`src/rtl/bus_slave_pkg.sv`:
```
// Shared types and constants for the bus_* serial slaves.
package bus_slave_pkg;
    typedef enum logic [1:0] {IDLE, START, DATA, STOP} tx_state_t;
    localparam logic TXD_IDLE = 1'b1;
endpackage

```
`src/rtl/bus_uart_tx_if.sv`:
```
// FIFO pop handshake between bus_fifo (master) and a serial consumer (slave).
interface bus_uart_tx_if #(parameter int width = 8) ();
    logic             DATA_READY;
    logic [width-1:0] DATA_IN;
    logic             DATA_ACK;

    modport master (output DATA_READY, output DATA_IN, input DATA_ACK);
    modport slave  (input DATA_READY, input DATA_IN, output DATA_ACK);
endinterface

```
`src/rtl/bus_baud_tick.sv`:
```
// Loadable bit-period counter: bit_end marks the last cycle of each bit period.
module bus_baud_tick #(
    parameter int div_width = 16
) (
    input  logic                 CLK,
    input  logic                 RESET_N,
    input  logic                 load,
    input  logic                 run,
    input  logic [div_width-1:0] div,
    output logic                 bit_end
);
    logic [div_width-1:0] cnt;
    logic [div_width-1:0] div_q;

    // Equality compare keeps any div value, including all-ones, overflow-free.
    assign bit_end = run && (cnt == div_q);

    always_ff @(posedge CLK) begin
        if (!RESET_N) begin
            cnt   <= '0;
            div_q <= '0;
        end else if (load) begin
            cnt   <= '0;
            div_q <= div;
        end else if (run) begin
            cnt <= bit_end ? '0 : cnt + 1'b1;
        end
    end
endmodule

```
`src/rtl/bus_uart_tx.sv`:
```
// UART-style transmitter that pops words from bus_fifo and serialises them LSB first.
module bus_uart_tx
    import bus_slave_pkg::*;
#(
    parameter int width     = 8,
    parameter int div_width = 16,
    parameter int stop_bits = 1
) (
    input  logic                 CLK,
    input  logic                 RESET_N,
    bus_uart_tx_if.slave         fifo,
    input  logic [div_width-1:0] BAUD_DIV,
    output logic                 TXD,
    output logic                 BUSY
);
    localparam int BW = (width > 1) ? $clog2(width) : 1;

    tx_state_t        state;
    logic [width-1:0] shift;
    logic [BW-1:0]    bit_cnt;
    logic             stop_cnt;
    logic             bit_end;
    logic             load;
    logic             run;

    assign load = (state == IDLE) && fifo.DATA_READY;
    assign run  = (state != IDLE);

    bus_baud_tick #(.div_width(div_width)) u_tick (
        .CLK     (CLK),
        .RESET_N (RESET_N),
        .load    (load),
        .run     (run),
        .div     (BAUD_DIV),
        .bit_end (bit_end)
    );

    always_ff @(posedge CLK) begin
        if (!RESET_N) begin
            state         <= IDLE;
            shift         <= '0;
            bit_cnt       <= '0;
            stop_cnt      <= 1'b0;
            TXD           <= TXD_IDLE;
            BUSY          <= 1'b0;
            fifo.DATA_ACK <= 1'b0;
        end else begin
            fifo.DATA_ACK <= 1'b0;
            case (state)
                IDLE: if (fifo.DATA_READY) begin
                    state         <= START;
                    shift         <= fifo.DATA_IN;
                    bit_cnt       <= '0;
                    TXD           <= 1'b0;
                    BUSY          <= 1'b1;
                    fifo.DATA_ACK <= 1'b1;
                end
                START: if (bit_end) begin
                    state   <= DATA;
                    TXD     <= shift[0];
                    bit_cnt <= '0;
                end
                DATA: if (bit_end) begin
                    if (bit_cnt == BW'(width - 1)) begin
                        state    <= STOP;
                        TXD      <= TXD_IDLE;
                        stop_cnt <= 1'b0;
                    end else begin
                        // shift[1] is the bit that lands in shift[0] after this edge
                        shift   <= {1'b0, shift[width-1:1]};
                        TXD     <= shift[1];
                        bit_cnt <= bit_cnt + 1'b1;
                    end
                end
                STOP: if (bit_end) begin
                    if (stop_cnt || stop_bits == 1) begin
                        state <= IDLE;
                        BUSY  <= 1'b0;
                    end else begin
                        stop_cnt <= 1'b1;
                    end
                end
                default: state <= IDLE;
            endcase
        end
    end
endmodule

```
`src/flat_wrapper.sv`:
```
// flat-port wrapper written by rule: the top's interface ports become plain ports
module bus_uart_tx_flat import bus_slave_pkg::*;
#(
    parameter int width     = 8,
    parameter int div_width = 16,
    parameter int stop_bits = 1
)
  (CLK, RESET_N, BAUD_DIV, TXD, BUSY, fifo_DATA_READY, fifo_DATA_IN, fifo_DATA_ACK);
  bus_uart_tx_if #(.width(width)) fifo_i ();
  input  logic CLK;
  input  logic RESET_N;
  input  logic [div_width-1:0] BAUD_DIV;
  output logic TXD;
  output logic BUSY;
  input wire logic [$bits(fifo_i.DATA_READY)-1:0] fifo_DATA_READY;
  input wire logic [$bits(fifo_i.DATA_IN)-1:0] fifo_DATA_IN;
  output wire logic [$bits(fifo_i.DATA_ACK)-1:0] fifo_DATA_ACK;
  assign fifo_i.DATA_READY = fifo_DATA_READY;
  assign fifo_i.DATA_IN = fifo_DATA_IN;
  assign fifo_DATA_ACK = fifo_i.DATA_ACK;
  bus_uart_tx #(.width(width), .div_width(div_width), .stop_bits(stop_bits)) u_core (.CLK(CLK), .RESET_N(RESET_N), .fifo(fifo_i), .BAUD_DIV(BAUD_DIV), .TXD(TXD), .BUSY(BUSY));
endmodule
```
`config.mk`:
```
export PLATFORM = ihp-sg13g2
export DESIGN_NAME = bus_uart_tx_flat
export DESIGN_NICKNAME = d
export VERILOG_FILES = /design/src/rtl/bus_slave_pkg.sv /design/src/rtl/bus_uart_tx_if.sv /design/src/rtl/bus_baud_tick.sv /design/src/rtl/bus_uart_tx.sv /design/src/flat_wrapper.sv
export SDC_FILE = /design/constraint.sdc
export NUM_CORES = 1
export LEC_CHECK = 0
export BUFFER_PORTS_ARGS = -buffer_cell sg13g2_buf_2
export CAP_MARGIN = 10
export CORE_MARGIN = 20
export CORE_UTILIZATION = 30
export DETAILED_ROUTE_END_ITERATION = 6
export HOLD_SLACK_MARGIN = 0.02
export PLACE_DENSITY = 0.44
export SKIP_CTS_REPAIR_TIMING = 1
export SLEW_MARGIN = 20
export SYNTH_ARGS = -nofsm -noshare
export SYNTH_HDL_FRONTEND = slang
export SYNTH_SLANG_ARGS = --single-unit
```
`constraint.sdc`:
```
create_clock -name CLK -period 2.35 [get_ports CLK]
set_clock_uncertainty 0.15 [all_clocks]
set_input_delay 0.47 -clock CLK [delete_from_list [all_inputs] [get_ports CLK]]
set_output_delay 0.47 -clock CLK [all_outputs]
set_load 0.01 [all_outputs]
```
==> results.tsv, run 1 <==
stage	metric	value	unit
placed_design	gp_congestion	0.492	
die	num_tap_cells	0	
layout	post_layout_nonfiller_instances	367	
yosys	synth_comb_area_leader	simple AND/OR/NAND/NOR gates	
timing	fanout_violations	0	
layout	drive_gt1_frac	0.109	
worst_setup_path	critical_path_peak_fanout	8	
timing	totalNegativeSetupSlack	0	ns
yosys	yosys.area_share.xor_xnor	0.0988	
timing	worst-slew-pin-transition	0.399	ns
timing	worst_slew_margin_rel	0.841	
yosys	synth_register_bits	48	
yosys	ys_seq_area_frac	0.500	
die	placement_rows	32	
clock_tree	clock_sink_count	48	
worst_setup_path	timing.critical_path.arrival	1.72	ns
worst_setup_path	cp.buffers_inverters	1	
clock_tree	clkLatencyLatePin	0.23	ns
timing	layout_min_cycle_time	1.76	ns
clock_tree	clk_pin_slew	0.05	ns
timing	report.final.slew_viol_count	0	
placed_design	portBuffers	29	
route	routed-via-count	2047	
route	avgRoutedWirePerCell	24.1	um
global_route	grt_pass1_wl	14200	um
min_path	timing.hold.worst.class	reg -> reg	
yosys	yosys_warnings	1	
global_route	grt_antenna_before_repair	0	
route	ant_nets	0	
worst_setup_path	crit_slowest_cell	sg13g2_nand4_1	
layout	area_delta_synth_final	14.5	%
global_route	grt_start_max_net_pins	9	
route	dr.first_iter.drc_count	111	
yosys	syn_area_per_cell	16.6	sq um
die	pin_count	30	
min_path	hold-path-cell-count	2	
yosys	post_synthesis_simple_gate_area_fraction	0.222	
global_route	global_route.usage.total	0.0481	
outcome	status	finished, final reports clean	
power	max-vdd-ir-drop	3630	uV
yosys	synth-compound-area-share	0.100	
clock_tree	clock_tree_from_tritoncts	built	
die	core_region_area	15100	sq um
die	fp.dieW	165	um
worst_setup_path	crit_type	reg -> reg	
worst_setup_path	r2r-start	u_core.u_tick.cnt[0]	
route	drc_violation_count_after_routing	0	
global_route	first_global_vias	2181	
layout	layout.core_utilization	0.356	
clock_tree	htreeDepth	3	
timing	max_freq	569	MHz
layout	antenna-diode-count	0	
yosys	synthCells	283	
min_path	min-delay-start	u_core.u_tick.div_q[15]	
flow_run	max_cap_violations	0	
power	power.static_leakage	621	nW
die	die_height	165	um
worst_setup_path	worst_path_largest_cell_delay	0.39	ns
clock_tree	clk_path_buf_depth	2	
min_path	worstHoldEndpoint	u_core.u_tick.div_q[15]	
yosys	netlist_area	4700	sq um
worst_setup_path	ff2ff_setup_slack	0.59	ns
yosys	synth.mux.area_fraction	0.0347	
timing	min_period_over_period	0.748	
layout	nNetsFinal	396	
worst_setup_path	r2r.worst_path.cells	6	
placed_design	dp.cells	358	
clock_tree	cts-root-buf	sg13g2_buf_4	
timing	rsz0062_at_grt	no	
clock_tree	tritoncts.num_buffers	9	
power	power_per_cell_area	313	nW/um^2
timing	hold_violations	0	
yosys	count_of_cell_types_in_the_netlist	30	
timing	setup-violations-final	0	
worst_setup_path	path_delay_family	simple AND/OR/NAND/NOR gates	
worst_setup_path	worst_setup_path_start_kind	flip-flop	
route	routed_via_density	5.58	
route	finalWirelength	8860	um
route	detailedRoute.firstPassIterationCount	4	
placed_design	place.detailed.hpwl	6880	um
worst_setup_path	timing.critical_path.to_type	flip-flop	
die	dieArea	27300	sq um
global_route	grt_overflow	0	
worst_setup_path	critical_path.reg2reg.endpoint	u_core.u_tick.cnt[15]	
die	start_util	0.311	
worst_setup_path	list_of_cells_traversed_by_the_critical_path	xor2_1 > nor4_1 > nand4_1 > o21ai_1 > buf_1 > nor2_1	
worst_setup_path	crit_required	2.31	ns
registers in the layout, indices dropped and copies added, names as in the netlist:
signal,flops
u_core.u_tick.div_q,16
u_core.u_tick.cnt,16
u_core.bit_cnt,3
u_core.fifo.DATA_ACK,1
u_core.TXD,1
u_core.BUSY,1
u_core.shift,8
u_core.state,2
cells in the final DEF, fill, tap and decap left out, types with 4 or more instances in the layout:
master / count
sg13g2_nand2_1: 52
sg13g2_xnor2_1: 4
sg13g2_dfrbpq_1: 48
sg13g2_nor2_1: 19
sg13g2_a22oi_1: 7
sg13g2_nand4_1: 8
sg13g2_inv_1: 8
sg13g2_nor2b_1: 6
sg13g2_xor2_1: 28
sg13g2_tiehi: 48
sg13g2_nand3_1: 8
sg13g2_nand3b_1: 5
sg13g2_and2_1: 6
sg13g2_o21ai_1: 20
sg13g2_buf_1: 14
sg13g2_nor4_1: 4
sg13g2_a21oi_1: 22
sg13g2_buf_4: 9
sg13g2_buf_2: 29
sg13g2_mux2_1: 9
area by class of cell:
type	instances	area, sq um
Clock buffer	9	131
Multi-Input combinational cell	211	2140
Sequential cell	48	2350
Fill cell	989	9710
Inverter	8	43.5
Timing Repair Buffer	43	365
Tie cell	48	348
worst min-delay path: stages, from the launching register on:
cell	delay [ns]
sg13g2_dfrbpq_1	0.19
sg13g2_nand2_1	0.04
sg13g2_a21oi_1	0.05
kinds of logic after synthesis:
family,after synthesis
compound gates,50
xor+xnor,32
buf+inv,23
flops,48
mux,9
other cells,1
simple gates,120
stage by stage:
step | hold slack [ns] | instance area [sq um] | setup slack, ns | total power, mW
6_report | 0.167 | 5380 | 0.591 | 1.68
5_1_grt | 0.191 | 5380 | 0.370 | 1.77
4_1_cts | 0.171 | 5380 | 0.549 | 1.71
3_5_place_dp | 0.155 | 5250 | 0.564 | 1.38
3_3_place_gp | 0.156 | 5250 | 0.561 | 1.38
2_1_floorplan | 0.135 | 5040 | 0.941 | 1.33
layer usage:
| layer | wire length, um | share of wire | track usage |
|---|---|---|---|
| Metal5 | 0 | 0 | 0 |
| Metal4 | 89 | 0.010 | 0 |
| Metal3 | 4210 | 0.48 | 0.0842 |
| Metal2 | 4560 | 0.51 | 0.111 |
synth_stat cells, drive strengths merged:
master   n  area [sq um]
buf     15           156
nand2   52           377
a221oi   1          14.5
nor2b    6          54.4
xor2    28           406
or2      1          9.07
and2     6          54.4
a22oi    7          75.9
dfrbpq  48          2350
o21ai   20           181
mux2     9           163
and3     2          25.4
nor3     3          34.5
nand4    8          87.1
tiehi    1          7.26
nand3    8          72.6
nand2b   2          18.1
nor2    19           138
inv      8          43.5
a21oi   22           200
nand3b   5          63.5
or4      2          29.0
xnor2    4          58.1
and4     1          14.5
nor4     5          65.3
worst max path at each step:
stage / cells past startpoint / end / slack (ns) / from
floorplan: 7 / u_core.u_tick.cnt[12] / 0.94 / RESET_N
global placement: 6 / u_core.u_tick.cnt[13] / 0.56 / u_core.u_tick.cnt[0]
detailed placement: 6 / u_core.u_tick.cnt[15] / 0.56 / u_core.u_tick.cnt[10]
CTS: 6 / u_core.u_tick.cnt[15] / 0.55 / u_core.u_tick.cnt[0]
global route: 6 / u_core.u_tick.cnt[7] / 0.37 / u_core.u_tick.cnt[0]
finish: 6 / u_core.u_tick.cnt[15] / 0.59 / u_core.u_tick.cnt[0]
report_power, final:
group          switching, mW  internal, mW
clock network          0.179         0.141
registers             0.0246          1.15
logic                  0.105        0.0795
No activity file was read; power rests on OpenSTA's default activity.
==> run 2, diff against run 1 <==
- clock period: 2.35 -> 1.75 ns (I/O delays scaled with it)
==> results.tsv, run 2 (synthesis gave the netlist of run 1 again) <==
stage	metric	value	unit
outcome	status	finished, final reports clean	
worst_setup_path	worst_path_largest_cell_delay	0.22	ns
timing	min_period_over_period	0.908	
die	num_tap_cells	0	
layout	mostFrequentLayoutCell	sg13g2_nand2_1	
power	power_per_cell_area	418	nW/um^2
layout	area_delta_synth_final	15.6	%
route	drc_violation_count_after_routing	0	
worst_setup_path	timing.critical_path.to_type	flip-flop	
die	pin_count	30	
timing	layout_min_cycle_time	1.59	ns
worst_setup_path	timing.critical_path.arrival	1.55	ns
worst_setup_path	crit_type	reg -> reg	
layout	multi_input_area	2140	sq um
worst_setup_path	crit_required	1.71	ns
power	max-vdd-ir-drop	5690	uV
route	finalWirelength	8730	um
die	fp.dieW	165	um
layout	layout.filler_cells	1010	
clock_tree	clk_pin_slew	0.05	ns
layout	nNetsFinal	401	
worst_setup_path	path_delay_family	simple AND/OR/NAND/NOR gates	
global_route	grt_overflow	0	
timing	max_freq	629	MHz
global_route	grt_antenna_before_repair	0	
timing	worst-slew-pin-transition	0.323	ns
layout	mostFrequentLayoutCells	52 x sg13g2_nand2_1, 48 x sg13g2_dfrbpq_1, 48 x sg13g2_tiehi, 31 x sg13g2_buf_2, 28 x sg13g2_xor2_1	
timing	holdWs	0.131	ns
route	routed-via-count	2018	
clock_tree	clkLatencyLatePin	0.24	ns
clock_tree	tritoncts.num_buffers	9	
timing	final_critical_path_setup_slack	0.161	ns
worst_setup_path	worst_setup_path_start_kind	flip-flop	
die	die_height	165	um
clock_tree	clk_path_buf_depth	2	
power	power.static_leakage	614	nW
worst_setup_path	cp.buffers_inverters	2	
die	start_util	0.311	
timing	report.final.slew_viol_count	0	
placed_design	dpl_worst_slack	0.181	ns
route	avgRoutedWirePerCell	23.5	um
clock_tree	clock_tree_from_tritoncts	built	
die	placement_rows	32	
worst_setup_path	crit_slowest_cell	sg13g2_dfrbpq_1	
timing	setup-violations-final	0	
layout	regArea	2350	sq um
route	routed_via_density	5.42	
layout	layout_top_registers	u_core.u_tick.cnt x16, u_core.u_tick.div_q x16, u_core.shift x8	
route	detailedRoute.firstPassIterationCount	4	
die	dieArea	27300	sq um
timing	totalNegativeSetupSlack	0	ns
global_route	global_route.usage.total	0.0465	
timing	fanout_violations	0	
clock_tree	htreeDepth	3	
route	ant_nets	0	
layout	antenna-diode-count	0	
layout	layout.core_utilization	0.360	
global_route	first_global_vias	2121	
clock_tree	cts-root-buf	sg13g2_buf_4	
timing	hold_violations	0	
timing	rsz0062_at_grt	no	
min_path	timing.hold.worst.class	in -> reg	
clock_tree	clock_sink_count	48	
timing	worst_slew_margin_rel	0.871	
placed_design	place.detailed.hpwl	6870	um
worst_setup_path	critical_path_peak_fanout	8	
global_route	grt_pass1_wl	13900	um
layout	drive_gt1_frac	0.118	
placed_design	gp_congestion	0.491	
die	core_region_area	15100	sq um
route	dr.first_iter.drc_count	67	
global_route	grt_start_max_net_pins	9	
worst_setup_path	list_of_cells_traversed_by_the_critical_path	xor2_1 > nor4_1 > nand4_1 > buf_2 > buf_1 > or4_1 > o21ai_1	
placed_design	portBuffers	29	
flow_run	max_cap_violations	0	
[run 2: cell types whose count changed in the layout (fill, tap and decap cells not counted), sizes merged]
cell  previous run  this run
buf             52        57
[run 2: area by class of cell]
type / count / area share
inverter: 8 / 0.00801
multi-input combinational: 211 / 0.394
tie: 48 / 0.0641
timing repair buffer: 48 / 0.0771
sequential: 48 / 0.433
clock buffer: 9 / 0.0240
[run 2: routing by layer]
layer	wire [um]	vias up	global-route usage
Metal5	0	-	0
Metal4	30	0	0
Metal2	4540	879	0.110
Metal1	-	1131	-
Metal3	4170	8	0.0794
[run 2: final timing paths]
check,start,to,slack (ns),cells past startpoint
max,u_core.u_tick.cnt[10],u_core.bit_cnt[1],0.16,7
min,BAUD_DIV[14],u_core.u_tick.div_q[14],0.13,3
max reg2reg,u_core.u_tick.cnt[10],u_core.bit_cnt[1],0.16,7
min reg2reg,u_core.u_tick.div_q[15],u_core.u_tick.div_q[15],0.16,2
[run 2: worst min-delay path, cell delays in order]
cell	delay (ns)
sg13g2_buf_2	0.06
sg13g2_nand2_1	0.03
sg13g2_a21oi_1	0.05
[run 2: where the power goes]
part / total, mW / switching [mW] / internal (mW)
Sequential: 1.58 / 0.0322 / 1.55
Clock: 0.430 / 0.241 / 0.189
Combinational: 0.257 / 0.143 / 0.114
Total: 2.27 / 0.416 / 1.85
[run 2: metrics by stage]
step	cells	total power, mW	cell area (sq um)
5_1_grt	372	2.36	5440
3_5_place_dp	363	1.86	5310
6_report	372	2.27	5440
3_3_place_gp	363	1.86	5310
2_1_floorplan	330	1.78	5040
4_1_cts	372	2.29	5440
==> run 3, diff against run 2 <==
- CORE_UTILIZATION: 30 -> 58
- PLACE_DENSITY: 0.44 -> 0.78
==> results.tsv, run 3 (synthesis gave the netlist of run 1 again) <==
stage	metric	value	unit
timing	layout_min_cycle_time	1.64	ns
route	routed-via-count	2019	
placed_design	gp_congestion	0.503	
layout	area_delta_synth_final	15.1	%
layout	mostFrequentLayoutCell	sg13g2_nand2_1	
timing	holdWs	0.139	ns
timing	min_period_over_period	0.935	
die	core_region_area	7800	sq um
clock_tree	clock_tree_from_tritoncts	built	
route	metal3_length	3460	um
route	avgRoutedWirePerCell	20.5	um
layout	drive_gt1_frac	0.108	
global_route	grt_pass1_wl	12400	um
worst_setup_path	crit_required	1.71	ns
global_route	grt_antenna_before_repair	0	
worst_setup_path	crit_slowest_cell	sg13g2_dfrbpq_1	
global_route	grt_start_max_net_pins	9	
die	start_util	0.602	
timing	max_freq	611	MHz
die	num_tap_cells	0	
layout	nNetsFinal	400	
worst_setup_path	list_of_cells_traversed_by_the_critical_path	xor2_1 > nor4_1 > nand4_1 > buf_1 > buf_1 > or4_1 > nand3_1	
layout	antenna-diode-count	0	
placed_design	place.detailed.hpwl	6030	um
die	fp.dieW	130	um
power	power.static_leakage	172	nW
layout	layout.filler_cells	375	
route	routed_via_density	5.44	
outcome	status	finished, final reports clean	
worst_setup_path	timing.critical_path.arrival	1.60	ns
timing	totalNegativeSetupSlack	0	ns
power	power_per_cell_area	414	nW/um^2
route	finalWirelength	7590	um
timing	fanout_violations	0	
power	power.total	2.24	mW
route	wirelength_metal2	3970	um
clock_tree	clk_path_buf_depth	2	
clock_tree	htreeDepth	3	
timing	worst-slew-pin-transition	0.334	ns
die	dieArea	16900	sq um
route	ant_nets	0	
clock_tree	clock_sink_count	48	
global_route	grt_overflow	0	
layout	layout_cell_area_excl_fill	5410	sq um
worst_setup_path	worst_path_largest_cell_delay	0.22	ns
worst_setup_path	crit_type	reg -> reg	
global_route	global_route.usage.total	0.0642	
route	detailedRoute.firstPassIterationCount	4	
placed_design	portBuffers	29	
clock_tree	tritoncts.num_buffers	9	
route	dr.first_iter.drc_count	129	
placed_design	place_area	5270	sq um
clock_tree	clk_pin_slew	0.04	ns
layout	layout_top_registers	u_core.u_tick.cnt x16, u_core.u_tick.div_q x16, u_core.shift x8	
flow_run	max_cap_violations	0	
worst_setup_path	timing.critical_path.to_type	flip-flop	
clock_tree	clkLatencyLatePin	0.23	ns
die	die_height	130	um
timing	hold_violations	0	
timing	rsz0062_at_grt	no	
timing	worst_slew_margin_rel	0.867	
power	max-vdd-ir-drop	3900	uV
min_path	timing.hold.worst.class	in -> reg	
worst_setup_path	worst_setup_path_start_kind	flip-flop	
clock_tree	cts-root-buf	sg13g2_buf_4	
worst_setup_path	critical_path_peak_fanout	8	
die	placement_rows	23	
worst_setup_path	critical-path-top-cell-by-count	sg13g2_buf_1	
timing	report.final.slew_viol_count	0	
global_route	first_global_vias	2097	
route	metal4_length	162	um
layout	mostFrequentLayoutCells	52 x sg13g2_nand2_1, 48 x sg13g2_dfrbpq_1, 48 x sg13g2_tiehi, 29 x sg13g2_buf_2, 28 x sg13g2_xor2_1	
timing	setup-violations-final	0	
route	drc_violation_count_after_routing	0	
die	pin_count	30	
[run 3: area by class of cell]
type	count	area (sq um)	share of cell area
clock buffers	9	131	0.0241
inverters	8	43.5	0.00805
multi-input cells	211	2140	0.396
flip-flops and latches	48	2350	0.435
tie cells	48	348	0.0644
repair buffers	47	394	0.0728
[run 3: per-stage QoR]
step	setup WS, ns	std cells	util
after floorplan	0.461	330	-
after global placement	0.132	361	0.676
after detailed placement	0.112	361	0.676
after CTS	0.0962	370	0.692
after global routing	0.00821	371	0.693
final	0.115	371	0.693
[run 3: report_power, final]
part	switching, mW	internal [mW]
clock network	0.220	0.189
registers	0.0309	1.55
logic	0.138	0.110
total	0.389	1.85
[run 3: metal layers]
metal / part of all wire / track usage
Metal5: 0 / 0
Metal2: 0.52 / 0.156
Metal4: 0.021 / 0.00221
Metal3: 0.46 / 0.105
[run 3: final timing paths]
| check | slack, ns | depth (start not counted) | start | end |
|---|---|---|---|---|
| max | 0.11 | 7 | u_core.u_tick.cnt[0] | u_core.shift[6] |
| min | 0.14 | 3 | BAUD_DIV[8] | u_core.u_tick.div_q[8] |
| max reg2reg | 0.11 | 7 | u_core.u_tick.cnt[0] | u_core.shift[6] |
| min reg2reg | 0.16 | 2 | u_core.u_tick.div_q[5] | u_core.u_tick.div_q[5] |
[run 3: worst max-delay path: cells and delay by family (launching register included)]
family | cells | cell delay (ns)
and+or+nand+nor | 4 | 0.67
buffers and inverters | 2 | 0.35
xor gates and xnor gates | 1 | 0.12
DFF | 1 | 0.22
